Note: the PDK is modified. The flow below ran on ASAP7 with modified .lib files, in which the cells' delays, pin capacitances and power were randomly rescaled. The results are therefore not those of the original ASAP7. The other PDK files (.lef, .gds, wire RC) are unchanged.

$ cat src/rtl/block_ram_arbiter_rr_priority_select.sv
// Combinational round-robin pick: the first set request at or above the pointer,
// otherwise the lowest set request overall. Grant is one-hot or zero.
module rr_priority_select #(
  parameter int NUM_REQ = 2,
  parameter int PTR_W   = $clog2(NUM_REQ)
) (
  input  logic [NUM_REQ-1:0] i_req,
  input  logic [PTR_W-1:0]   i_ptr,
  output logic [NUM_REQ-1:0] o_grant
);
  localparam logic [NUM_REQ-1:0] ONE = {{(NUM_REQ-1){1'b0}}, 1'b1};

  logic [NUM_REQ-1:0] w_mask;
  logic [NUM_REQ-1:0] w_hi_req;
  logic [NUM_REQ-1:0] w_hi_grant;
  logic [NUM_REQ-1:0] w_lo_grant;

  // Requests at or above the pointer form the higher-priority window
  always_comb begin
    w_mask = {NUM_REQ{1'b0}};
    for (int i = 0; i < NUM_REQ; i++) begin
      w_mask[i] = (PTR_W'(i) >= i_ptr);
    end
  end

  // Isolate the lowest set bit of each window; the upper window wins when non-empty
  always_comb begin
    w_hi_req   = i_req & w_mask;
    w_hi_grant = w_hi_req & (~w_hi_req + ONE);
    w_lo_grant = i_req & (~i_req + ONE);
    if (|w_hi_req) begin
      o_grant = w_hi_grant;
    end else begin
      o_grant = w_lo_grant;
    end
  end
endmodule

$ cat src/rtl/block_ram_arbiter.sv
// Round-robin arbiter sharing one simple dual-port RAM among NUM_REQ requesters.
// Accepted commands drive the RAM one cycle later; read data returns one cycle after that.
module block_ram_arbiter #(
  parameter int NUM_REQ    = 2,
  parameter int BYTE_WIDTH = 1,
  parameter int ADDR_WIDTH = 1
) (
  input  logic                            clk,
  input  logic                            rstn,
  input  logic [NUM_REQ-1:0]              req,
  input  logic [NUM_REQ-1:0]              req_we,
  input  logic [NUM_REQ*BYTE_WIDTH-1:0]   req_ben,
  input  logic [NUM_REQ*ADDR_WIDTH-1:0]   req_addr,
  input  logic [NUM_REQ*BYTE_WIDTH*8-1:0] req_wdata,
  output logic [NUM_REQ-1:0]              ack,
  output logic [NUM_REQ-1:0]              rvalid,
  output logic [BYTE_WIDTH*8-1:0]         rdata,
  output logic                            ram_wr_en,
  output logic [BYTE_WIDTH-1:0]           ram_wr_ben,
  output logic [ADDR_WIDTH-1:0]           ram_wr_addr,
  output logic [BYTE_WIDTH*8-1:0]         ram_wr_data,
  output logic                            ram_rd_en,
  output logic [ADDR_WIDTH-1:0]           ram_rd_addr,
  input  logic [BYTE_WIDTH*8-1:0]         ram_rd_data
);
  localparam int DATA_W = BYTE_WIDTH * 8;
  localparam int PTR_W  = $clog2(NUM_REQ);

  logic [NUM_REQ-1:0]    w_elig;
  logic [NUM_REQ-1:0]    w_grant;
  logic                  w_any;
  logic [PTR_W-1:0]      w_win_idx;
  logic [PTR_W-1:0]      w_next_ptr;
  logic                  w_win_we;
  logic [BYTE_WIDTH-1:0] w_win_ben;
  logic [ADDR_WIDTH-1:0] w_win_addr;
  logic [DATA_W-1:0]     w_win_wdata;

  logic [PTR_W-1:0]      r_ptr;
  logic [NUM_REQ-1:0]    r_ack;
  logic [NUM_REQ-1:0]    r_tag_rd;
  logic [NUM_REQ-1:0]    r_tag_rv;
  logic                  r_wr_en;
  logic                  r_rd_en;
  logic [BYTE_WIDTH-1:0] r_wr_ben;
  logic [ADDR_WIDTH-1:0] r_wr_addr;
  logic [DATA_W-1:0]     r_wr_data;
  logic [ADDR_WIDTH-1:0] r_rd_addr;

  // A requester being acked this cycle is still holding its old req, so hide it
  assign w_elig = req & ~r_ack;

  rr_priority_select #(
    .NUM_REQ (NUM_REQ),
    .PTR_W   (PTR_W)
  ) u_rr_priority_select (
    .i_req   (w_elig),
    .i_ptr   (r_ptr),
    .o_grant (w_grant)
  );

  // One-hot grant selects the winner's index and command fields (AND-OR mux)
  always_comb begin
    w_any       = |w_grant;
    w_win_idx   = {PTR_W{1'b0}};
    w_win_we    = 1'b0;
    w_win_ben   = {BYTE_WIDTH{1'b0}};
    w_win_addr  = {ADDR_WIDTH{1'b0}};
    w_win_wdata = {DATA_W{1'b0}};
    for (int i = 0; i < NUM_REQ; i++) begin
      w_win_idx   = w_win_idx   | (w_grant[i] ? PTR_W'(i) : {PTR_W{1'b0}});
      w_win_we    = w_win_we    | (w_grant[i] & req_we[i]);
      w_win_ben   = w_win_ben   | ({BYTE_WIDTH{w_grant[i]}} & req_ben[i*BYTE_WIDTH +: BYTE_WIDTH]);
      w_win_addr  = w_win_addr  | ({ADDR_WIDTH{w_grant[i]}} & req_addr[i*ADDR_WIDTH +: ADDR_WIDTH]);
      w_win_wdata = w_win_wdata | ({DATA_W{w_grant[i]}} & req_wdata[i*DATA_W +: DATA_W]);
    end
  end

  // Priority moves to the requester after the winner, wrapping at NUM_REQ-1
  always_comb begin
    if (w_win_idx == PTR_W'(NUM_REQ - 1)) begin
      w_next_ptr = {PTR_W{1'b0}};
    end else begin
      w_next_ptr = w_win_idx + PTR_W'(1);
    end
  end

  // Control path: ack, RAM enables, read-ownership tags and the round-robin pointer
  always_ff @(posedge clk or negedge rstn) begin
    if (!rstn) begin
      r_ptr    <= {PTR_W{1'b0}};
      r_ack    <= {NUM_REQ{1'b0}};
      r_tag_rd <= {NUM_REQ{1'b0}};
      r_tag_rv <= {NUM_REQ{1'b0}};
      r_wr_en  <= 1'b0;
      r_rd_en  <= 1'b0;
    end else begin
      r_ack    <= w_grant;
      r_wr_en  <= w_any & w_win_we;
      r_rd_en  <= w_any & ~w_win_we;
      r_tag_rd <= w_win_we ? {NUM_REQ{1'b0}} : w_grant;
      r_tag_rv <= r_tag_rd;
      if (w_any) begin
        r_ptr <= w_next_ptr;
      end
    end
  end

  // Data path: command fields are captured only on acceptance and otherwise hold
  always_ff @(posedge clk or negedge rstn) begin
    if (!rstn) begin
      r_wr_ben  <= {BYTE_WIDTH{1'b0}};
      r_wr_addr <= {ADDR_WIDTH{1'b0}};
      r_wr_data <= {DATA_W{1'b0}};
      r_rd_addr <= {ADDR_WIDTH{1'b0}};
    end else begin
      if (w_any && w_win_we) begin
        r_wr_ben  <= w_win_ben;
        r_wr_addr <= w_win_addr;
        r_wr_data <= w_win_wdata;
      end
      if (w_any && !w_win_we) begin
        r_rd_addr <= w_win_addr;
      end
    end
  end

  assign ack         = r_ack;
  assign rvalid      = r_tag_rv;
  assign rdata       = ram_rd_data;
  assign ram_wr_en   = r_wr_en;
  assign ram_wr_ben  = r_wr_ben;
  assign ram_wr_addr = r_wr_addr;
  assign ram_wr_data = r_wr_data;
  assign ram_rd_en   = r_rd_en;
  assign ram_rd_addr = r_rd_addr;
endmodule

$ cat config.mk
export PLATFORM = asap7
export DESIGN_NAME = block_ram_arbiter
export DESIGN_NICKNAME = d
export VERILOG_FILES = /design/src/rtl/block_ram_arbiter_rr_priority_select.sv /design/src/rtl/block_ram_arbiter.sv
export SDC_FILE = /design/constraint.sdc
export NUM_CORES = 1
export LEC_CHECK = 0
export ABC_AREA = 0
export BC_NLDM_LIB_FILES = /design/modified/asap7sc7p5t_AO_RVT_FF_nldm_211120.lib /design/modified/asap7sc7p5t_INVBUF_RVT_FF_nldm_220122.lib /design/modified/asap7sc7p5t_OA_RVT_FF_nldm_211120.lib /design/modified/asap7sc7p5t_SIMPLE_RVT_FF_nldm_211120.lib /design/modified/asap7sc7p5t_SEQ_RVT_FF_nldm_220123.lib
export BUFFER_PORTS_ARGS = -buffer_cell BUFx2_ASAP7_75t_R
export CAP_MARGIN = 20
export CORE_MARGIN = 3
export CORE_UTILIZATION = 48
export CORNER = BC
export CTS_CLUSTER_SIZE = 30
export DETAILED_ROUTE_END_ITERATION = 7
export PLACE_DENSITY = 0.82
export SLEW_MARGIN = 20
export SYNTH_ARGS = -nofsm -noshare
export SYNTH_HDL_FRONTEND = slang
export SYNTH_SLANG_ARGS = --single-unit
$ cat constraint.sdc
# times in ps, capacitances in fF
create_clock -name clk -period 140 [get_ports clk]
set_input_delay 14 -clock clk [delete_from_list [all_inputs] [get_ports clk]]
set_output_delay 14 -clock clk [all_outputs]
set_load 2 [all_outputs]
$ cat asap7_excerpts/config.mk
# From asap7/config.mk (excerpt)
# A value set with ?= is a default, which the design's own settings replace.
export DONT_USE_CELLS          = *x1p*_ASAP7* *xp*_ASAP7*
export DONT_USE_CELLS          += SDF* ICG*
export IO_PLACER_H             ?= M4
export IO_PLACER_V             ?= M5
export MIN_ROUTING_LAYER       ?= M2
export MIN_CLK_ROUTING_LAYER   ?= M4
export MAX_ROUTING_LAYER       ?= M7
$ cat asap7_excerpts/tech.lef
# From asap7/lef/asap7_tech_1x_201209.lef (excerpt)
LAYER M2
  TYPE ROUTING ;
  DIRECTION HORIZONTAL ;
  WIDTH 0.018 ;
  PITCH 0.045 0.036 ;
END M2
LAYER M3
  TYPE ROUTING ;
  DIRECTION VERTICAL ;
  PITCH 0.036 ;
  WIDTH 0.018 ;
END M3
LAYER M4
  TYPE ROUTING ;
  DIRECTION HORIZONTAL ;
  PITCH 0.048 ;
  WIDTH 0.024 ;
END M4
LAYER M5
  TYPE ROUTING ;
  DIRECTION VERTICAL ;
  PITCH 0.048 ;
  WIDTH 0.024 ;
END M5
LAYER M6
  TYPE ROUTING ;
  DIRECTION HORIZONTAL ;
  PITCH 0.064 ;
  WIDTH 0.032 ;
END M6
LAYER M7
  TYPE ROUTING ;
  DIRECTION VERTICAL ;
  PITCH 0.064 ;
  WIDTH 0.032 ;
  TYPE ROUTING ;
  DIRECTION VERTICAL ;
END M7
# From asap7/lef/asap7sc7p5t_28_R_1x_220121a.lef (excerpt)
SITE asap7sc7p5t
  CLASS CORE ;
  SIZE 0.054 BY 0.270 ;
END asap7sc7p5t
$ cat asap7_excerpts/setRC.tcl
# From asap7/setRC.tcl (excerpt)
# kohm/um and fF/um, for estimates until the routed wires are extracted.
set_layer_rc -layer M2 -resistance 4.62311E-02 -capacitance 1.84542E-01
set_layer_rc -layer M3 -resistance 3.63251E-02 -capacitance 1.53955E-01
set_layer_rc -layer M4 -resistance 2.03083E-02 -capacitance 1.89434E-01
set_layer_rc -layer M5 -resistance 1.93005E-02 -capacitance 1.71593E-01
set_layer_rc -layer M6 -resistance 1.18619E-02 -capacitance 1.76146E-01
set_layer_rc -layer M7 -resistance 1.25311E-02 -capacitance 1.47030E-01
set_wire_rc -signal -resistance 3.23151E-02 -capacitance 1.73323E-01
set_wire_rc -clock -resistance 5.13971E-02 -capacitance 1.44549E-01
$ cat asap7_excerpts/modified/cells.lib
/* modified .lib (not the original values) */
/* An excerpt, not the whole library; the values are the modified ones that the flow read. Cells:
   for some kinds of gate, the type with the most instances after synthesis (run 1). Some cells of
   the worst setup path after layout (run 1) are included. Delay tables are given for some arcs of
   that path, cut to the rows and columns near its slews and loads. Of an arc's conditions, only
   those that set its delay on the path are kept. The other tables are samples, cut to their first
   index points. Units and nominal conditions, the same in each file, are given once. Other cells,
   attributes and tables are omitted. */
/* /design/modified/asap7sc7p5t_AO_RVT_FF_nldm_211120.lib (modified) */
library (asap7sc7p5t_AO_RVT_FF_nldm_211120) {
  delay_model : table_lookup;
  capacitive_load_unit (1,ff);
  leakage_power_unit : "1pW";
  time_unit : "1ps";
  voltage_unit : "1V";
  nom_voltage : 0.77;
  lu_table_template (delay_template_7x7_x1) {
    variable_1 : input_net_transition;
    variable_2 : total_output_net_capacitance;
  }
  power_lut_template (power_template_7x7_x1) {
    variable_1 : input_transition_time;
    variable_2 : total_output_net_capacitance;
  }
  cell (AOI22x1_ASAP7_75t_R) {
    area : 0.1458;
    leakage_power () {
      value : 191.417;
    }
    pin (Y) {
      direction : output;
      function : "(!A1 * !B1) + (!A1 * !B2) + (!A2 * !B1) + (!A2 * !B2)";
      timing () {
        related_pin : "B2";
        timing_sense : negative_unate;
        timing_type : combinational;
        when : "(!A1 * A2 * B1)";
        cell_rise (delay_template_7x7_x1) {
          index_1 ("5, 10, 20, 40");
          index_2 ("0.72, 1.44");
          values ( \
            "6.70588, 8.16688", \
            "7.56483, 9.03321", \
            "8.92035, 10.6208", \
            "11.0076, 12.9697" \
          );
        }
      }
      internal_power () {
        related_pin : "B2";
        when : "(!A1 * !A2 * B1)";
        rise_power (power_template_7x7_x1) {
          index_1 ("5, 10, 20");
          index_2 ("0.72, 1.44, 2.88");
          values ( \
            "0.635179, 0.643248, 0.651325", \
            "0.622436, 0.630735, 0.640013", \
            "0.614187, 0.618379, 0.628534" \
          );
        }
      }
    }
    pin (A1) {
      direction : input;
      capacitance : 1.71444;
    }
    pin (A2) {
      direction : input;
      capacitance : 1.90899;
    }
    pin (B1) {
      direction : input;
      capacitance : 1.57756;
    }
    pin (B2) {
      direction : input;
      capacitance : 1.78544;
    }
  }
}
/* /design/modified/asap7sc7p5t_INVBUF_RVT_FF_nldm_220122.lib (modified) */
library (asap7sc7p5t_INVBUF_RVT_FF_nldm_211120) {
  lu_table_template (delay_template_7x7_x1) {
    variable_1 : input_net_transition;
    variable_2 : total_output_net_capacitance;
  }
  power_lut_template (power_template_7x7_x1) {
    variable_1 : input_transition_time;
    variable_2 : total_output_net_capacitance;
  }
  cell (BUFx2_ASAP7_75t_R) {
    area : 0.0729;
    leakage_power () {
      value : 173.957;
    }
    pin (Y) {
      direction : output;
      function : "A";
    }
    pin (A) {
      direction : input;
      capacitance : 0.709762;
    }
  }
  cell (BUFx3_ASAP7_75t_R) {
    area : 0.08748;
    pin (Y) {
      direction : output;
      function : "A";
      timing () {
        related_pin : "A";
        timing_sense : positive_unate;
        timing_type : combinational;
        cell_rise (delay_template_7x7_x1) {
          index_1 ("10, 20");
          index_2 ("5.76, 11.52, 23.04");
          values ( \
            "13.0717, 16.9989, 24.6091", \
            "15.0919, 18.9873, 26.6" \
          );
        }
      }
    }
    pin (A) {
      direction : input;
      capacitance : 0.853021;
    }
  }
  cell (INVx1_ASAP7_75t_R) {
    area : 0.04374;
    leakage_power () {
      value : 36.5301;
    }
    pin (Y) {
      direction : output;
      function : "!A";
      timing () {
        related_pin : "A";
        timing_sense : negative_unate;
        timing_type : combinational;
        cell_rise (delay_template_7x7_x1) {
          index_1 ("5, 10");
          index_2 ("0.72, 1.44, 2.88");
          values ( \
            "4.37585, 6.03971, 9.29781", \
            "5.62111, 7.45655, 10.7" \
          );
        }
      }
      internal_power () {
        related_pin : "A";
        rise_power (power_template_7x7_x1) {
          index_1 ("5, 10");
          index_2 ("0.72, 1.44");
          values ( \
            "0.19202, 0.197763", \
            "0.184883, 0.188339" \
          );
        }
      }
    }
    pin (A) {
      direction : input;
      capacitance : 0.861482;
    }
  }
}
/* /design/modified/asap7sc7p5t_OA_RVT_FF_nldm_211120.lib (modified) */
library (asap7sc7p5t_OA_RVT_FF_nldm_211120) {
  lu_table_template (delay_template_7x7_x1) {
    variable_1 : input_net_transition;
    variable_2 : total_output_net_capacitance;
  }
  cell (OAI21x1_ASAP7_75t_R) {
    area : 0.11664;
    leakage_power () {
      value : 149.267;
    }
    pin (Y) {
      direction : output;
      function : "(!A1 * !A2) + (!B)";
      timing () {
        related_pin : "B";
        timing_sense : negative_unate;
        timing_type : combinational;
        when : "(!A1 * A2)";
        cell_fall (delay_template_7x7_x1) {
          index_1 ("20, 40, 80");
          index_2 ("1.44, 2.88");
          values ( \
            "8.80417, 11.425", \
            "11.1047, 14.5178", \
            "13.9277, 18.4577" \
          );
        }
      }
    }
    pin (A1) {
      direction : input;
      capacitance : 1.58619;
    }
    pin (A2) {
      direction : input;
      capacitance : 1.38102;
    }
    pin (B) {
      direction : input;
      capacitance : 1.76498;
    }
  }
}
/* /design/modified/asap7sc7p5t_SIMPLE_RVT_FF_nldm_211120.lib (modified) */
library (asap7sc7p5t_SIMPLE_RVT_FF_nldm_250407) {
  lu_table_template (delay_template_7x7) {
    variable_1 : input_net_transition;
    variable_2 : total_output_net_capacitance;
  }
  cell (AND2x2_ASAP7_75t_R) {
    area : 0.08748;
    cell_leakage_power : 103.27;
    leakage_power () {
      value : 103.27;
    }
    pin (Y) {
      direction : output;
      function : "(A * B)";
      timing () {
        related_pin : "A";
        timing_sense : positive_unate;
        timing_type : combinational;
        cell_rise (delay_template_7x7) {
          index_1 ("5, 10");
          index_2 ("1.44, 2.88");
          values ( \
            "8.79588, 10.302", \
            "9.38298, 10.8877" \
          );
        }
      }
    }
    pin (A) {
      direction : input;
      capacitance : 0.774772;
    }
    pin (B) {
      direction : input;
      capacitance : 0.790505;
    }
  }
  cell (NAND2x1_ASAP7_75t_R) {
    area : 0.08748;
    cell_leakage_power : 84.7064;
    leakage_power () {
      value : 84.7064;
    }
    pin (Y) {
      direction : output;
      function : "(!A) + (!B)";
    }
    pin (A) {
      direction : input;
      capacitance : 1.52136;
    }
    pin (B) {
      direction : input;
      capacitance : 1.52358;
    }
  }
  cell (NAND2x2_ASAP7_75t_R) {
    area : 0.1458;
    pin (Y) {
      direction : output;
      function : "(!A) + (!B)";
      timing () {
        related_pin : "A";
        timing_sense : negative_unate;
        timing_type : combinational;
        cell_rise (delay_template_7x7) {
          index_1 ("20, 40");
          index_2 ("1.44, 2.88, 5.76");
          values ( \
            "12.592, 15.0945, 19.3299", \
            "16.8687, 20.0873, 25.6102" \
          );
        }
      }
    }
    pin (A) {
      direction : input;
      capacitance : 2.95972;
    }
    pin (B) {
      direction : input;
      capacitance : 3.13268;
    }
  }
  cell (NAND3x2_ASAP7_75t_R) {
    area : 0.2916;
    pin (Y) {
      direction : output;
      function : "(!A) + (!B) + (!C)";
      timing () {
        related_pin : "A";
        timing_sense : negative_unate;
        timing_type : combinational;
        cell_fall (delay_template_7x7) {
          index_1 ("10, 20, 40");
          index_2 ("2.88, 5.76, 11.52");
          values ( \
            "8.78693, 11.8391, 17.8111", \
            "10.6983, 14.5344, 20.8118", \
            "12.9415, 18.0043, 25.999" \
          );
        }
      }
    }
    pin (A) {
      direction : input;
      capacitance : 4.07645;
    }
    pin (B) {
      direction : input;
      capacitance : 3.97753;
    }
    pin (C) {
      direction : input;
      capacitance : 3.69039;
    }
  }
  cell (TIEHIx1_ASAP7_75t_R) {
    area : 0.04374;
    cell_leakage_power : 1.52213;
    leakage_power () {
      value : 1.52213;
    }
    pin (H) {
      direction : output;
      function : "1";
    }
  }
}
/* /design/modified/asap7sc7p5t_SEQ_RVT_FF_nldm_220123.lib (modified) */
library (asap7sc7p5t_SEQ_RVT_FF_nldm_220123) {
  lu_table_template (delay_template_7x7) {
    variable_1 : input_net_transition;
    variable_2 : total_output_net_capacitance;
  }
  power_lut_template (passive_power_template_7x1) {
    variable_1 : input_transition_time;
  }
  cell (DFFASRHQNx1_ASAP7_75t_R) {
    area : 0.37908;
    leakage_power () {
      value : 358.461;
    }
    pin (QN) {
      direction : output;
      function : "IQN";
      timing () {
        related_pin : "CLK";
        timing_sense : non_unate;
        timing_type : rising_edge;
        cell_rise (delay_template_7x7) {
          index_1 ("10, 20, 40");
          index_2 ("2.88, 5.76, 11.52");
          values ( \
            "26.3084, 31.6302, 40.7052", \
            "27.7976, 33.1211, 42.1926", \
            "29.9582, 35.2812, 44.3491" \
          );
        }
      }
    }
    pin (CLK) {
      direction : input;
      capacitance : 0.573593;
      internal_power () {
        when : "(!D * !RESETN * !SETN * !QN)";
        rise_power (passive_power_template_7x1) {
          index_1 ("5, 10, 20");
          values ( \
            "0.42147, 0.415372, 0.409465" \
          );
        }
      }
    }
    pin (D) {
      direction : input;
      capacitance : 0.710709;
    }
    pin (RESETN) {
      direction : input;
      capacitance : 0.915316;
    }
    pin (SETN) {
      direction : input;
      capacitance : 1.32748;
    }
    ff (IQN,IQNN) {
      clear : "!SETN";
      clocked_on : "CLK";
      next_state : "!D";
      preset : "!RESETN";
    }
  }
}
(results with the modified .lib)
Yosys cells after proc, flatten, opt, wreduce, memory -nomap -nowiden --
Index checks and enable logic that the tools add are counted.
Storage, ports and cells: output and inout port bits 25, logic and storage cells 45, flip-flop bits (word level) 20
Cells by class: magnitude comparators 1, add/sub/neg operators 3, mux-type cells 4, reductions and logical operators 5, bitwise gates (word level) 22
Operator list (number):
- $and 8x8->8 | 2
- $and 1x1->1 | 8
- $and 2x2->2 | 4
- $or 8x8->8 | 1
- $not 2->2 | 3
- $add 2x1->2 const B | 2
- $mux 2 | 2
- $reduce_or 2->1 | 2
- $or 1x1->1 | 3
- $logic_and 1x1->1 | 2
- $mux 1 | 2
- $add 1x1->1 const B | 1
- $ge 1x1->1 const A | 1
- $logic_not 1->1 | 1
- $not 1->1 | 1

Depth between registers and ports, before layout --
Gate-level depths: netlist (run 1).
depth after elaboration 11, mapped depth 5, gate-level depth less buffers 4

Modules after synthesis --
Synthesis (run 1) repeated with hierarchy kept, for this count alone.
Unflattened totals: cells, all modules 87, area, all modules 13.312 um^2
Modules (own cells, without submodules):
- block_ram_arbiter | area each 13.035 um^2, instances 1, cells an instance 84
- rr_priority_select | area each 0.277 um^2, instances 1, cells an instance 3

Least setup slack after synthesis (run 1) --
No wires, ideal clock.
path type register to register, from reg r_ack[0], in the netlist ack[0], to reg r_wr_ben, in the netlist ram_wr_ben, stages on the path, launching flop included 6, slack 29.4 ps, period minus slack after synthesis 110.6 ps, data required time 131.8 ps, setup time 8.2 ps, arrival 102.4 ps, path through DFFASRHQNx1 > NAND3x2 > NAND2x2 > BUFx6f > OAI21x1 > AOI22x1
Between the ends: longest elaborated chain between the ends 10
RTL lines:
- from (decl) | RTL line block_ram_arbiter.sv:40 | logic [NUM_REQ-1:0] r_ack;
- from (signal assigned) | RTL line block_ram_arbiter.sv:92 | r_ack <= {NUM_REQ{1'b0}};
- from (signal assigned) | RTL line block_ram_arbiter.sv:98 | r_ack <= w_grant;
- $not 2->2 (*) | RTL line block_ram_arbiter.sv:51 | assign w_elig = req & ~r_ack;
- $and 2x2->2 (*) | RTL line block_ram_arbiter.sv:51
- $and 2x2->2 | RTL line block_ram_arbiter_rr_priority_select.sv:28 | w_hi_req = i_req & w_mask;
- $not 2->2 | RTL line block_ram_arbiter_rr_priority_select.sv:29 | w_hi_grant = w_hi_req & (~w_hi_req + ONE);
- $add 2x1->2 | RTL line block_ram_arbiter_rr_priority_select.sv:29
- $and 2x2->2 | RTL line block_ram_arbiter_rr_priority_select.sv:29
- $mux 2 (*) | RTL line block_ram_arbiter_rr_priority_select.sv:31 | if (|w_hi_req) begin
- $and 1x1->1 | RTL line block_ram_arbiter.sv:72 | w_win_we = w_win_we | (w_grant[i] & req_we[i]);
- $or 1x1->1 | RTL line block_ram_arbiter.sv:72
- $logic_and 1x1->1 | RTL line block_ram_arbiter.sv:117 | if (w_any && w_win_we) begin
- to (signal assigned) | RTL line block_ram_arbiter.sv:112 | r_wr_ben <= {BYTE_WIDTH{1'b0}};
- to (signal assigned) | RTL line block_ram_arbiter.sv:118 | r_wr_ben <= w_win_ben;
- to (decl) | RTL line block_ram_arbiter.sv:45 | logic [BYTE_WIDTH-1:0] r_wr_ben;
Every way passes the cells marked *; elsewhere a longest branch is shown, timed or not. A chain may end at the register's enable or synchronous reset.

Worst setup path in the final report (run 1) --
from reg r_ack[0], in the netlist ack[0], to reg r_wr_data[5], in the netlist ram_wr_data[5]
Between the ends: longest elaborated chain between the ends 10
RTL lines:
- $not 2->2 (*) | RTL line block_ram_arbiter.sv:51
- $and 2x2->2 (*) | RTL line block_ram_arbiter.sv:51
- $and 2x2->2 | RTL line block_ram_arbiter_rr_priority_select.sv:28
- $not 2->2 | RTL line block_ram_arbiter_rr_priority_select.sv:29
- $add 2x1->2 | RTL line block_ram_arbiter_rr_priority_select.sv:29
- $and 2x2->2 | RTL line block_ram_arbiter_rr_priority_select.sv:29
- $mux 2 (*) | RTL line block_ram_arbiter_rr_priority_select.sv:31
- $and 1x1->1 | RTL line block_ram_arbiter.sv:72
- $or 1x1->1 | RTL line block_ram_arbiter.sv:72
- $logic_and 1x1->1 | RTL line block_ram_arbiter.sv:117
- to (signal assigned) | RTL line block_ram_arbiter.sv:114 | r_wr_data <= {DATA_W{1'b0}};
- to (signal assigned) | RTL line block_ram_arbiter.sv:120 | r_wr_data <= w_win_wdata;
- to (decl) | RTL line block_ram_arbiter.sv:47 | logic [DATA_W-1:0] r_wr_data;
Marked as above.

The excerpt's cells in the synthesized netlist (run 1) --
Cells by type:
- INVx1 | number 25, area of all instances 1.094 um^2
- DFFASRHQNx1 | number 20, area of all instances 7.582 um^2
- NAND2x1 | number 12, area of all instances 1.050 um^2
- AOI22x1 | number 9, area of all instances 1.312 um^2
- OAI21x1 | number 9, area of all instances 1.050 um^2
- BUFx2 | number 8, area of all instances 0.583 um^2
- AND2x2 | number 4, area of all instances 0.350 um^2
- NAND3x2 | number 1, area of all instances 0.292 um^2
- NAND2x2 | number 1, area of all instances 0.146 um^2
- TIEHIx1 | number 1, area of all instances 0.044 um^2
- types not in the excerpt (12) | number 19, area of all instances 2.785 um^2
- all cells | number 109, area of all instances 16.286 um^2

Slew, load and delay along the final worst setup path (run 1) --
With extracted wires. A load is pins plus wire; the timer also models wire resistance, so a delay can differ from the table's value at that load.
Start of the path: path type register to register, clock arrival at the launching flip-flop 25.2 ps
Arc by arc:
- DFFASRHQNx1 | timing arc CLK to QN, transitions rise to rise, wire delay to the input 0.0 ps, input transition 18.9 ps, fanout 4, load 8.83 fF, cell delay 37.6 ps
- NAND3x2 | timing arc A to Y, transitions rise to fall, wire delay to the input 0.3 ps, input transition 35.0 ps, fanout 5, load 8.37 fF, cell delay 20.1 ps
- NAND2x2 | timing arc A to Y, transitions fall to rise, wire delay to the input 1.1 ps, input transition 31.5 ps, fanout 2, load 1.72 fF, cell delay 15.6 ps
- BUFx3 | timing arc A to Y, transitions rise to rise, wire delay to the input 0.1 ps, input transition 16.1 ps, fanout 10, load 18.34 fF, cell delay 20.5 ps
- OAI21x1 | timing arc B to Y, transitions rise to fall, wire delay to the input 4.9 ps, input transition 35.1 ps, fanout 1, load 1.91 fF, cell delay 11.5 ps
- AOI22x1 | timing arc B2 to Y, transitions fall to rise, wire delay to the input 0.2 ps, input transition 14.2 ps, fanout 1, load 0.96 fF, cell delay 8.6 ps
At the end point: arrival 146.0 ps, data required time 157.7 ps, slack 11.7 ps

(results with the modified .lib)
==> impl_results.md, run 1 <==
- Outcome: finished clean
- Vias in the first global route: 1141
- # setup viols final: 0
- Starting Density: 52.2%
- Reg2reg path depth: 5
- Slowest stage delay, CP: 38 ps
- Pre-CTS setup slack: 15.9 ps
- RR Endpoint: ram_wr_data[5]$_DFFE_PN0P_
- Critical Path Fanout Max: 10
- Logic pwr share: 38.0%
- Setup repair after global routing missed its margin: no
- Max Clock Skew: 1.93 ps
- CTS clk-pin slew, worst paths: 19 ps
- Final Max Tran Viols: 0
- Synth-to-layout area growth: 26.1%
- CTS tree: built
- Port Buffers: 42
- Setup TNS: 0 ps
- Number of DRC markers in iteration 0: 10
- Cell internal pwr: 463 uW
- Predominant post-synthesis flop cell: DFFASRHQNx1
- Rows: 20
- Clock root buffer: BUFx2
- Ratio of cells with drive above 1 in the final layout: 36.0%
- PwrDens: 36400 nW/um^2
- Chip height: 11.8 um
- Die ar.: 140 um^2
- Warnings, synthesis: 1
- Total grt overflow: 0
- Total power: 747 uW
- Register area share after synthesis: 46.6%
- Fillers: 177
- Worst-skew pair later-pin latency: 25 ps
- Max Cap Violations: 0
- Width of the die: 11.8 um
- CP Buf/Inv Count: 1
- Core area: 31.2 um^2
- Period Utilization, post-route: 91.6%
- Setup bufs post-CTS: 0
- Reg2reg setup slack: 12 ps
- Synth Register Bits: 20
- Critical Path RT: 158 ps
- Worst setup EP type: flop
- Cts repair resizes: 0
- Worst Hold Class: in -> async
- Syn Area/Cell: 0.149 um^2
- H-tree depth: 1
- Cts bufs inserted: 3
- Worst slew margin: 83.3%
- Gate Count Post-Synth: 109
- Final Hold Fails: 0
- Final Hold Slack: 0.00560 ps
- Post-route DRC: 0
- Leak pwr: 14.6 nW
- Clock share of power: 13.2%
- Number of diodes: 0
- Synth Cell Area: 16.3 um^2
- Post-route minimum period: 128 ps
- Clock sinks: 20
- First-pass GRT wire length: 573 um
- Worst Setup Path Type: reg -> reg
- R2r startpoint: ack[0]$_DFF_PN0_
- Top cell family by delay on the critical path: flip-flops
- Gp weighted congestion: 0.465
- Net Sw Frac: 38.0%
- Post-synth ARST share: 100%
- Worst vdd ir: 0.0247 V
- Setup ws final: 11.7 ps
- Reg power frac: 48.8%
- CP max stage cell: DFFASRHQNx1
- Startpoint types: flop
- ANT nets after route: 0
- Final #Nets: 200
- GRT Total Usage: 3.32%
- Routed wire length: 373 um
- Largest net degree at the start of global routing: 21
- I/O Pins: 59
- Vias after detailed routing: 1130
- Actual slew at the worst max-slew pin: 53.3 ps
- Final Util: 65.8%
- First-pass iteration count of the detailed router: 2
- HPWL Detailed: 332 um
- FMAX: 7.79 GHz
- Clk buf depth: 2
- Vias per cell: 5.54
- Post-synth cell types: 22
- Wire per inst: 1.83 um
- CTS Hold Buffers Added: 0
- Data arrival time of the worst path: 146 ps
- CP Cell Sequence: NAND3x2 -> NAND2x2 -> BUFx3 -> OAI21x1 -> AOI22x1
- NetSw: 284 uW
==> layout make-up <==
class | count | area [um^2] | share of cell area (%)
well taps | 40 | 1.17 | 5.68
inverters | 25 | 1.09 | 5.32
repair buffers | 45 | 3.32 | 16.2
tie cells | 20 | 0.875 | 4.26
multi-input cells | 51 | 6.28 | 30.6
flip-flops and latches | 20 | 7.58 | 36.9
clock buffers | 3 | 0.219 | 1.06
==> logic make-up after synthesis <==
logic type | count (synthesis) | share of synthesized area [%]
AO/OA/AOI/OAI | 27 | 21.6
buffers and inverters | 37 | 14.6
AND/OR/NAND/NOR | 24 | 17.0
other | 1 | 0.269
flip-flops | 20 | 46.6
==> synth_stat cells, drive strengths merged, types with 2 or more instances <==
library cell | number | area [um^2]
AOI22 | 9 | 1.31
NAND2 | 13 | 1.20
DFFASRHQN | 20 | 7.58
BUF | 12 | 1.28
AND2 | 5 | 0.496
AOI21 | 4 | 0.467
AO21 | 2 | 0.190
NAND3 | 3 | 0.612
AND3 | 2 | 0.175
OAI21 | 9 | 1.05
INV | 25 | 1.09
==> worst max-delay path by stage <==
stage | cells past startpoint | from | to | slack (ps)
after detailed placement | 5 | ack[0]$_DFF_PN0_ | ram_wr_data[4]$_DFFE_PN0P_ | 16
after CTS | 5 | ack[0]$_DFF_PN0_ | ram_wr_data[4]$_DFFE_PN0P_ | 13
after global routing | 5 | ack[0]$_DFF_PN0_ | ram_wr_data[5]$_DFFE_PN0P_ | 6
after floorplan | 5 | ack[0]$_DFF_PN0_ | ram_wr_ben$_DFFE_PN0P_ | 29
after global placement | 4 | ack[0]$_DFF_PN0_ | ram_wr_data[0]$_DFFE_PN0P_ | 19
final | 5 | ack[0]$_DFF_PN0_ | ram_wr_data[5]$_DFFE_PN0P_ | 12
==> state kept, by name (all words and copies together), names as in the netlist <==
register,cells
ram_rd_addr,1
ram_wr_addr,1
r_ptr,1
r_tag_rd,2
rvalid,2
ram_wr_data,8
ack,2
ram_wr_en,1
ram_wr_ben,1
ram_rd_en,1
==> power by group through the flow <==
stage | Clock (mW) | Sequential, mW | Combinational, mW
after global routing | 0.106 | 0.368 | 0.301
final | 0.0985 | 0.365 | 0.284
after global placement | 0 | 0.371 | 0.285
after CTS | 0.101 | 0.366 | 0.289
after floorplan | 0 | 0.368 | 0.210
after detailed placement | 0 | 0.373 | 0.289
==> cell usage in the layout (no fill, tap or decap), drive strengths merged <==
| master | netlist | routed |
|---|---|---|
| TIEHI | 1 | 20 |
| INV | 25 | 25 |
| AND5 | 1 | 1 |
| BUF | 12 | 48 |
| AND3 | 2 | 2 |
| DFFASRHQN | 20 | 20 |
| AOI21 | 4 | 4 |
| AO211 | 1 | 1 |
| OA211 | 1 | 1 |
| AND2 | 5 | 5 |
| OAI21 | 9 | 9 |
| AO221 | 1 | 1 |
| NAND2 | 13 | 13 |
| NAND3 | 3 | 3 |
| AOI22 | 9 | 9 |
| AO21 | 2 | 2 |
==> worst register-to-register path, stage by stage (launching register included) <==
cell         delay (ps)
DFFASRHQNx1          38
NAND3x2              20
NAND2x2              17
BUFx3                21
OAI21x1              16
AOI22x1               9
==> metrics by stage <==
step | cells | cell area [um^2]
2_1_floorplan | 128 | 17.1
3_3_place_gp | 201 | 20.3
3_5_place_dp | 201 | 20.3
4_1_cts | 204 | 20.5
5_1_grt | 204 | 20.5
6_report | 204 | 20.5
==> per-layer routing <==
layer / vias up / track usage (%) / routed length, um
M7: - / 0 / 0
M6: 0 / 0 / 0
M5: 0 / 2.96 / 61
M4: 46 / 2.63 / 60
M3: 87 / 5.98 / 156
M2: 571 / 5.11 / 94
M1: 426 / - / -
(Power assumes the default switching activity.)
==> run 2: changes to the inputs <==
--- a/config.mk
+++ b/config.mk
@@ -5,7 +5,6 @@
 export SDC_FILE = /design/constraint.sdc
 export NUM_CORES = 1
 export LEC_CHECK = 0
-export ABC_AREA = 0
 export BC_NLDM_LIB_FILES = /design/modified/asap7sc7p5t_AO_RVT_FF_nldm_211120.lib /design/modified/asap7sc7p5t_INVBUF_RVT_FF_nldm_220122.lib /design/modified/asap7sc7p5t_OA_RVT_FF_nldm_211120.lib /design/modified/asap7sc7p5t_SIMPLE_RVT_FF_nldm_211120.lib /design/modified/asap7sc7p5t_SEQ_RVT_FF_nldm_220123.lib
 export BUFFER_PORTS_ARGS = -buffer_cell BUFx2_ASAP7_75t_R
 export CAP_MARGIN = 20
==> constraint.sdc (replaced) <==
# times in ps, capacitances in fF
create_clock -name clk -period 130 [get_ports clk]
set_input_delay 13 -clock clk [delete_from_list [all_inputs] [get_ports clk]]
set_output_delay 13 -clock clk [all_outputs]
set_load 2 [all_outputs]
(results with the modified .lib)
==> impl_results.md, run 2 (synthesis gave the netlist of run 1 again) <==
- # setup viols final: 0
- CTS clk-pin slew, worst paths: 22 ps
- Die ar.: 140 um^2
- Total grt overflow: 0
- Data arrival time of the worst path: 148 ps
- Max Cap Violations: 0
- Setup repair after global routing missed its margin: yes
- Final Hold Slack: 0.436 ps
- Worst Hold Class: in -> reg
- Final Hold Fails: 0
- Largest register FFs: 8
- Port Buffers: 42
- Width of the die: 11.8 um
- Rows: 20
- ANT nets after route: 0
- Clock sinks: 20
- Gp weighted congestion: 0.467
- Worst Setup Path Type: reg -> reg
- Worst slew margin: 82.3%
- Core area: 31.2 um^2
- Critical Path Fanout Max: 10
- Routed wire length: 398 um
- First-pass GRT wire length: 589 um
- CTS tree: built
- Final Max Tran Viols: 0
- Commonest non-fill, non-tap cell in the layout: BUFx2
- Worst vdd ir: 0.0236 V
- Cts repair resizes: 0
- GRT Total Usage: 3.36%
- Final instance area: 21.2 um^2
- Number of DRC markers in iteration 0: 17
- Post-route minimum period: 127 ps
- Vias after detailed routing: 1177
- Ratio of cells with drive above 1 in the final layout: 39.3%
- Clk buf depth: 2
- Worst setup EP type: flop
- H-tree depth: 1
- Clock root buffer: BUFx2
- Largest net degree at the start of global routing: 21
- Fillers: 182
- Setup bufs post-CTS: 0
- Synth-to-layout area growth: 30.2%
- PwrDens: 39100 nW/um^2
- Area of placed instances: 20.3 um^2
- FMAX: 7.85 GHz
- Startpoint types: flop
- Outcome: finished clean
- Wire per inst: 1.87 um
- I/O Pins: 59
- Vias per cell: 5.53
- First-pass iteration count of the detailed router: 3
- Vias in the first global route: 1144
- Chip height: 11.8 um
- Most frequent cells in the layout: BUFx2, INVx1, DFFASRHQNx1, TIEHIx1, NAND2x1
- Leak pwr: 15.4 nW
- Starting Density: 52.2%
- HPWL Detailed: 336 um
- Actual slew at the worst max-slew pin: 56.6 ps
- Number of diodes: 0
- Critical Path RT: 150 ps
- Period Utilization, post-route: 98.0%
- Worst-skew pair later-pin latency: 27 ps
- Max Clock Skew: 2.02 ps
- Final #Nets: 208
- Cts bufs inserted: 3
- Post-route DRC: 0
## run 2: critical path: stages, from the launching register on
cell and delay [ps]:
DFFASRHQNx1 37, NAND3x2 30, NAND2x2 10, BUFx3 20, AND5x2 14, AOI21x1 6
## run 2: what timing repair did
| item | in CTS | in global routing |
|---|---|---|
| endpoints found under the hold margin | 24 | 3 |
| endpoints found under the setup margin | 0 | 8 |
| hold buffers | 5 | 3 |
## run 2: report_power, final
part | internal (mW) | total (mW) | leakage [nW] | switching (mW)
clock network | 0.0371 | 0.122 | 0.316 | 0.0848
registers | 0.337 | 0.394 | 4.37 | 0.0573
logic | 0.133 | 0.312 | 10.7 | 0.179
## run 2: path summary, 6_finish.rpt
| kind | to | slack [ps] | from | depth (start not counted) |
|---|---|---|---|---|
| setup / recovery | ram_rd_addr$_DFFE_PN0P_ | 3 | ack[0]$_DFF_PN0_ | 5 |
| hold / removal | ram_wr_ben$_DFFE_PN0P_ | 0.4 | req_ben[0] | 3 |
| setup reg to reg | ram_rd_addr$_DFFE_PN0P_ | 3 | ack[0]$_DFF_PN0_ | 5 |
| hold reg to reg | rvalid[0]$_DFF_PN0_ | 18 | r_tag_rd[0]$_DFF_PN0_ | 1 |
| max in group asynchronous | r_tag_rd[1]$_DFF_PN0_ | 111 | rstn | 2 |
| min in group asynchronous | ack[0]$_DFF_PN0_ | 5 | rstn | 2 |
## run 2: layer usage
layer  track usage [%]  wire, um  vias to the layer above
M1                   -         -                      443
M2                5.26       106                      605
M3                5.74       157                       78
M4                2.40        54                       51
M5                3.60        79                        0
M6                   0         0                        0
M7                   0         0                        -
## run 2: area by class of cell
class | count | area (um^2) | share of cell area [%]
Clock buffer | 3 | 0.219 | 1.03
Clock inverter | 1 | 0.0729 | 0.344
Timing Repair Buffer | 53 | 3.91 | 18.4
Sequential cell | 20 | 7.58 | 35.8
Multi-Input combinational cell | 51 | 6.28 | 29.6
Tap cell | 40 | 1.17 | 5.50
Inverter | 25 | 1.09 | 5.16
Tie cell | 20 | 0.875 | 4.13
## run 2: metrics by stage
stage | TNS (ps) | power (mW) | cells | util [%] | worst slack [ps]
floorplan | 0 | 0.622 | 128 | - | 19.4
global placement | 0 | 0.707 | 201 | 65.1 | 8.94
detailed placement | 0 | 0.713 | 201 | 65.1 | 6.66
CTS | 0 | 0.832 | 210 | 67.2 | 3.58
global route | -0.0472 | 0.857 | 213 | 67.9 | -0.0472
finish | 0 | 0.828 | 213 | 67.9 | 2.60
==> run 3: changes to the inputs <==
--- a/config.mk
+++ b/config.mk
@@ -9,11 +9,11 @@
 export BUFFER_PORTS_ARGS = -buffer_cell BUFx2_ASAP7_75t_R
 export CAP_MARGIN = 20
 export CORE_MARGIN = 3
-export CORE_UTILIZATION = 48
+export CORE_UTILIZATION = 40
 export CORNER = BC
 export CTS_CLUSTER_SIZE = 30
 export DETAILED_ROUTE_END_ITERATION = 7
-export PLACE_DENSITY = 0.82
+export PLACE_DENSITY = 0.71
 export SLEW_MARGIN = 20
 export SYNTH_ARGS = -nofsm -noshare
 export SYNTH_HDL_FRONTEND = slang
(results with the modified .lib)
==> impl_results.md, run 3 (synthesis gave the netlist of run 1 again) <==
- ANT nets after route: 0
- Period Utilization, post-route: 95.7%
- Data arrival time of the worst path: 142 ps
- Actual slew at the worst max-slew pin: 54.0 ps
- Final Max Tran Viols: 0
- Cts bufs inserted: 3
- Number of diodes: 0
- Largest net degree at the start of global routing: 21
- Vias per cell: 5.30
- Vias after detailed routing: 1119
- Hold EP: ram_wr_data[0]$_DFFE_PN0P_
- Post-route minimum period: 124 ps
- Clock root buffer: BUFx2
- Slowest stage delay, CP: 36 ps
- Max Cap Violations: 0
- Leak pwr: 15.0 nW
- Critical Path Fanout Max: 11
- Final #Nets: 203
- CP Buf/Inv Count: 0
- Clk buf depth: 2
- Most frequent cells in the layout: BUFx2, INVx1, DFFASRHQNx1, TIEHIx1, NAND2x1
- # setup viols final: 0
- R2r startpoint: ack[0]$_DFF_PN0_
- Synth-to-layout area growth: 28.3%
- Total power: 808 uW
- First-pass iteration count of the detailed router: 3
- Final Util: 55.7%
- Commonest non-fill, non-tap cell in the layout: BUFx2
- Wire per inst: 1.76 um
- Worst-skew pair later-pin latency: 26 ps
- Top cell family by delay on the critical path: simple AND/OR/NAND/NOR gates
- Hold Path Origin: req_wdata[0]
- Number of DRC markers in iteration 0: 18
- Setup TNS: 0 ps
- Reg2reg setup slack: 6 ps
- Clock sinks: 20
- Final Hold Slack: 0.942 ps
- Chip height: 12.4 um
- Ratio of cells with drive above 1 in the final layout: 37.1%
- Final Hold Fails: 0
- Routed wire length: 372 um
- Port Buffers: 42
- GRT Total Usage: 3.07%
- FMAX: 8.04 GHz
- CP max stage cell: DFFASRHQNx1
- Hold Path Depth: 3
- Worst setup EP type: flop
- Gp weighted congestion: 0.464
- First-pass GRT wire length: 587 um
- CTS tree: built
- Starting Density: 43.4%
- Worst slew margin: 83.1%
- Vias in the first global route: 1159
- Outcome: finished clean
- HPWL Detailed: 320 um
- Worst Hold Class: in -> reg
- Max Clock Skew: 2.13 ps
- I/O Pins: 59
- Final instance area: 20.9 um^2
- Post-route DRC: 0
- Core area: 37.5 um^2
- Rows: 22
- Critical Path RT: 148 ps
- H-tree depth: 1
- Total grt overflow: 0
- CP Cell Sequence: NAND3x2 -> NAND2x2 -> AND2x2 -> AOI22x1
- Largest register FFs: 8
- Die ar.: 153 um^2
- Worst vdd ir: 0.0102 V
- Fillers: 207
- CTS clk-pin slew, worst paths: 20 ps
- Width of the die: 12.4 um
- RR Endpoint: ram_wr_data[3]$_DFFE_PN0P_
- PwrDens: 38700 nW/um^2
- Startpoint types: flop
- Worst Setup Path Type: reg -> reg
- Levels on crit path: 4
- Area of placed instances: 20.4 um^2
- Setup repair after global routing missed its margin: no
- Reg2reg path depth: 4
[run 3: changes by cell type in the layout (fill, tap and decap cells not counted)]
| cell | delta |
|---|---|
| BUFx2 | -6 |
| INVx3 | -1 |
| BUFx3 | +1 |
[run 3: worst max path at each step]
stage | from | to | slack [ps]
finish | ack[0]$_DFF_PN0_ | ram_wr_data[3]$_DFFE_PN0P_ | 6
global route | ack[0]$_DFF_PN0_ | ram_wr_data[2]$_DFFE_PN0P_ | 3
CTS | ack[0]$_DFF_PN0_ | ram_wr_data[4]$_DFFE_PN0P_ | 4
detailed placement | ack[0]$_DFF_PN0_ | ram_wr_data[4]$_DFFE_PN0P_ | 7
global placement | ack[0]$_DFF_PN0_ | ram_wr_data[6]$_DFFE_PN0P_ | 9
floorplan | ack[0]$_DFF_PN0_ | ram_wr_ben$_DFFE_PN0P_ | 19
[run 3: final cells by class]
| type | count | area, um^2 | share of cell area [%] |
|---|---|---|---|
| Timing Repair Buffer | 48 | 3.56 | 17.0 |
| Clock buffer | 3 | 0.219 | 1.05 |
| Tie cell | 20 | 0.875 | 4.19 |
| Sequential cell | 20 | 7.58 | 36.3 |
| Inverter | 25 | 1.09 | 5.23 |
| Multi-Input combinational cell | 51 | 6.28 | 30.1 |
| Tap cell | 44 | 1.28 | 6.14 |
[run 3: metrics by stage]
step | setup WS, ps | instances
after floorplan | 19.4 | 128
after global placement | 8.69 | 205
after detailed placement | 6.84 | 205
after CTS | 4.18 | 210
after global routing | 2.55 | 211
final | 5.64 | 211
[run 3: power breakdown]
group / total [mW] / internal (mW) / switching (mW)
registers: 0.392 / 0.337 / 0.0551
logic: 0.309 / 0.132 / 0.177
clock network: 0.107 / 0.0322 / 0.0751
total: 0.808 / 0.501 / 0.307
[run 3: repair_timing]
action,in CTS,in global routing
resized for setup,0,0
endpoints found under the setup margin,0,9
hold endpoints to repair,4,0
hold buffers,2,0
setup buffers,0,1
[run 3: per-layer routing]
layer  wire length, um  global-route usage, %
M7                   0                      0
M6                   0                 0.0398
M5                  75                   3.32
M4                  42                   2.01
M3                 143                   5.13
M2                 111                   4.98
[run 3: worst register-to-register path: cells and delay by family, from the launching register on]
| family | cells | stage delay, ps |
|---|---|---|
| compound gates | 1 | 17 |
| simple gates | 3 | 64 |
| flops | 1 | 36 |
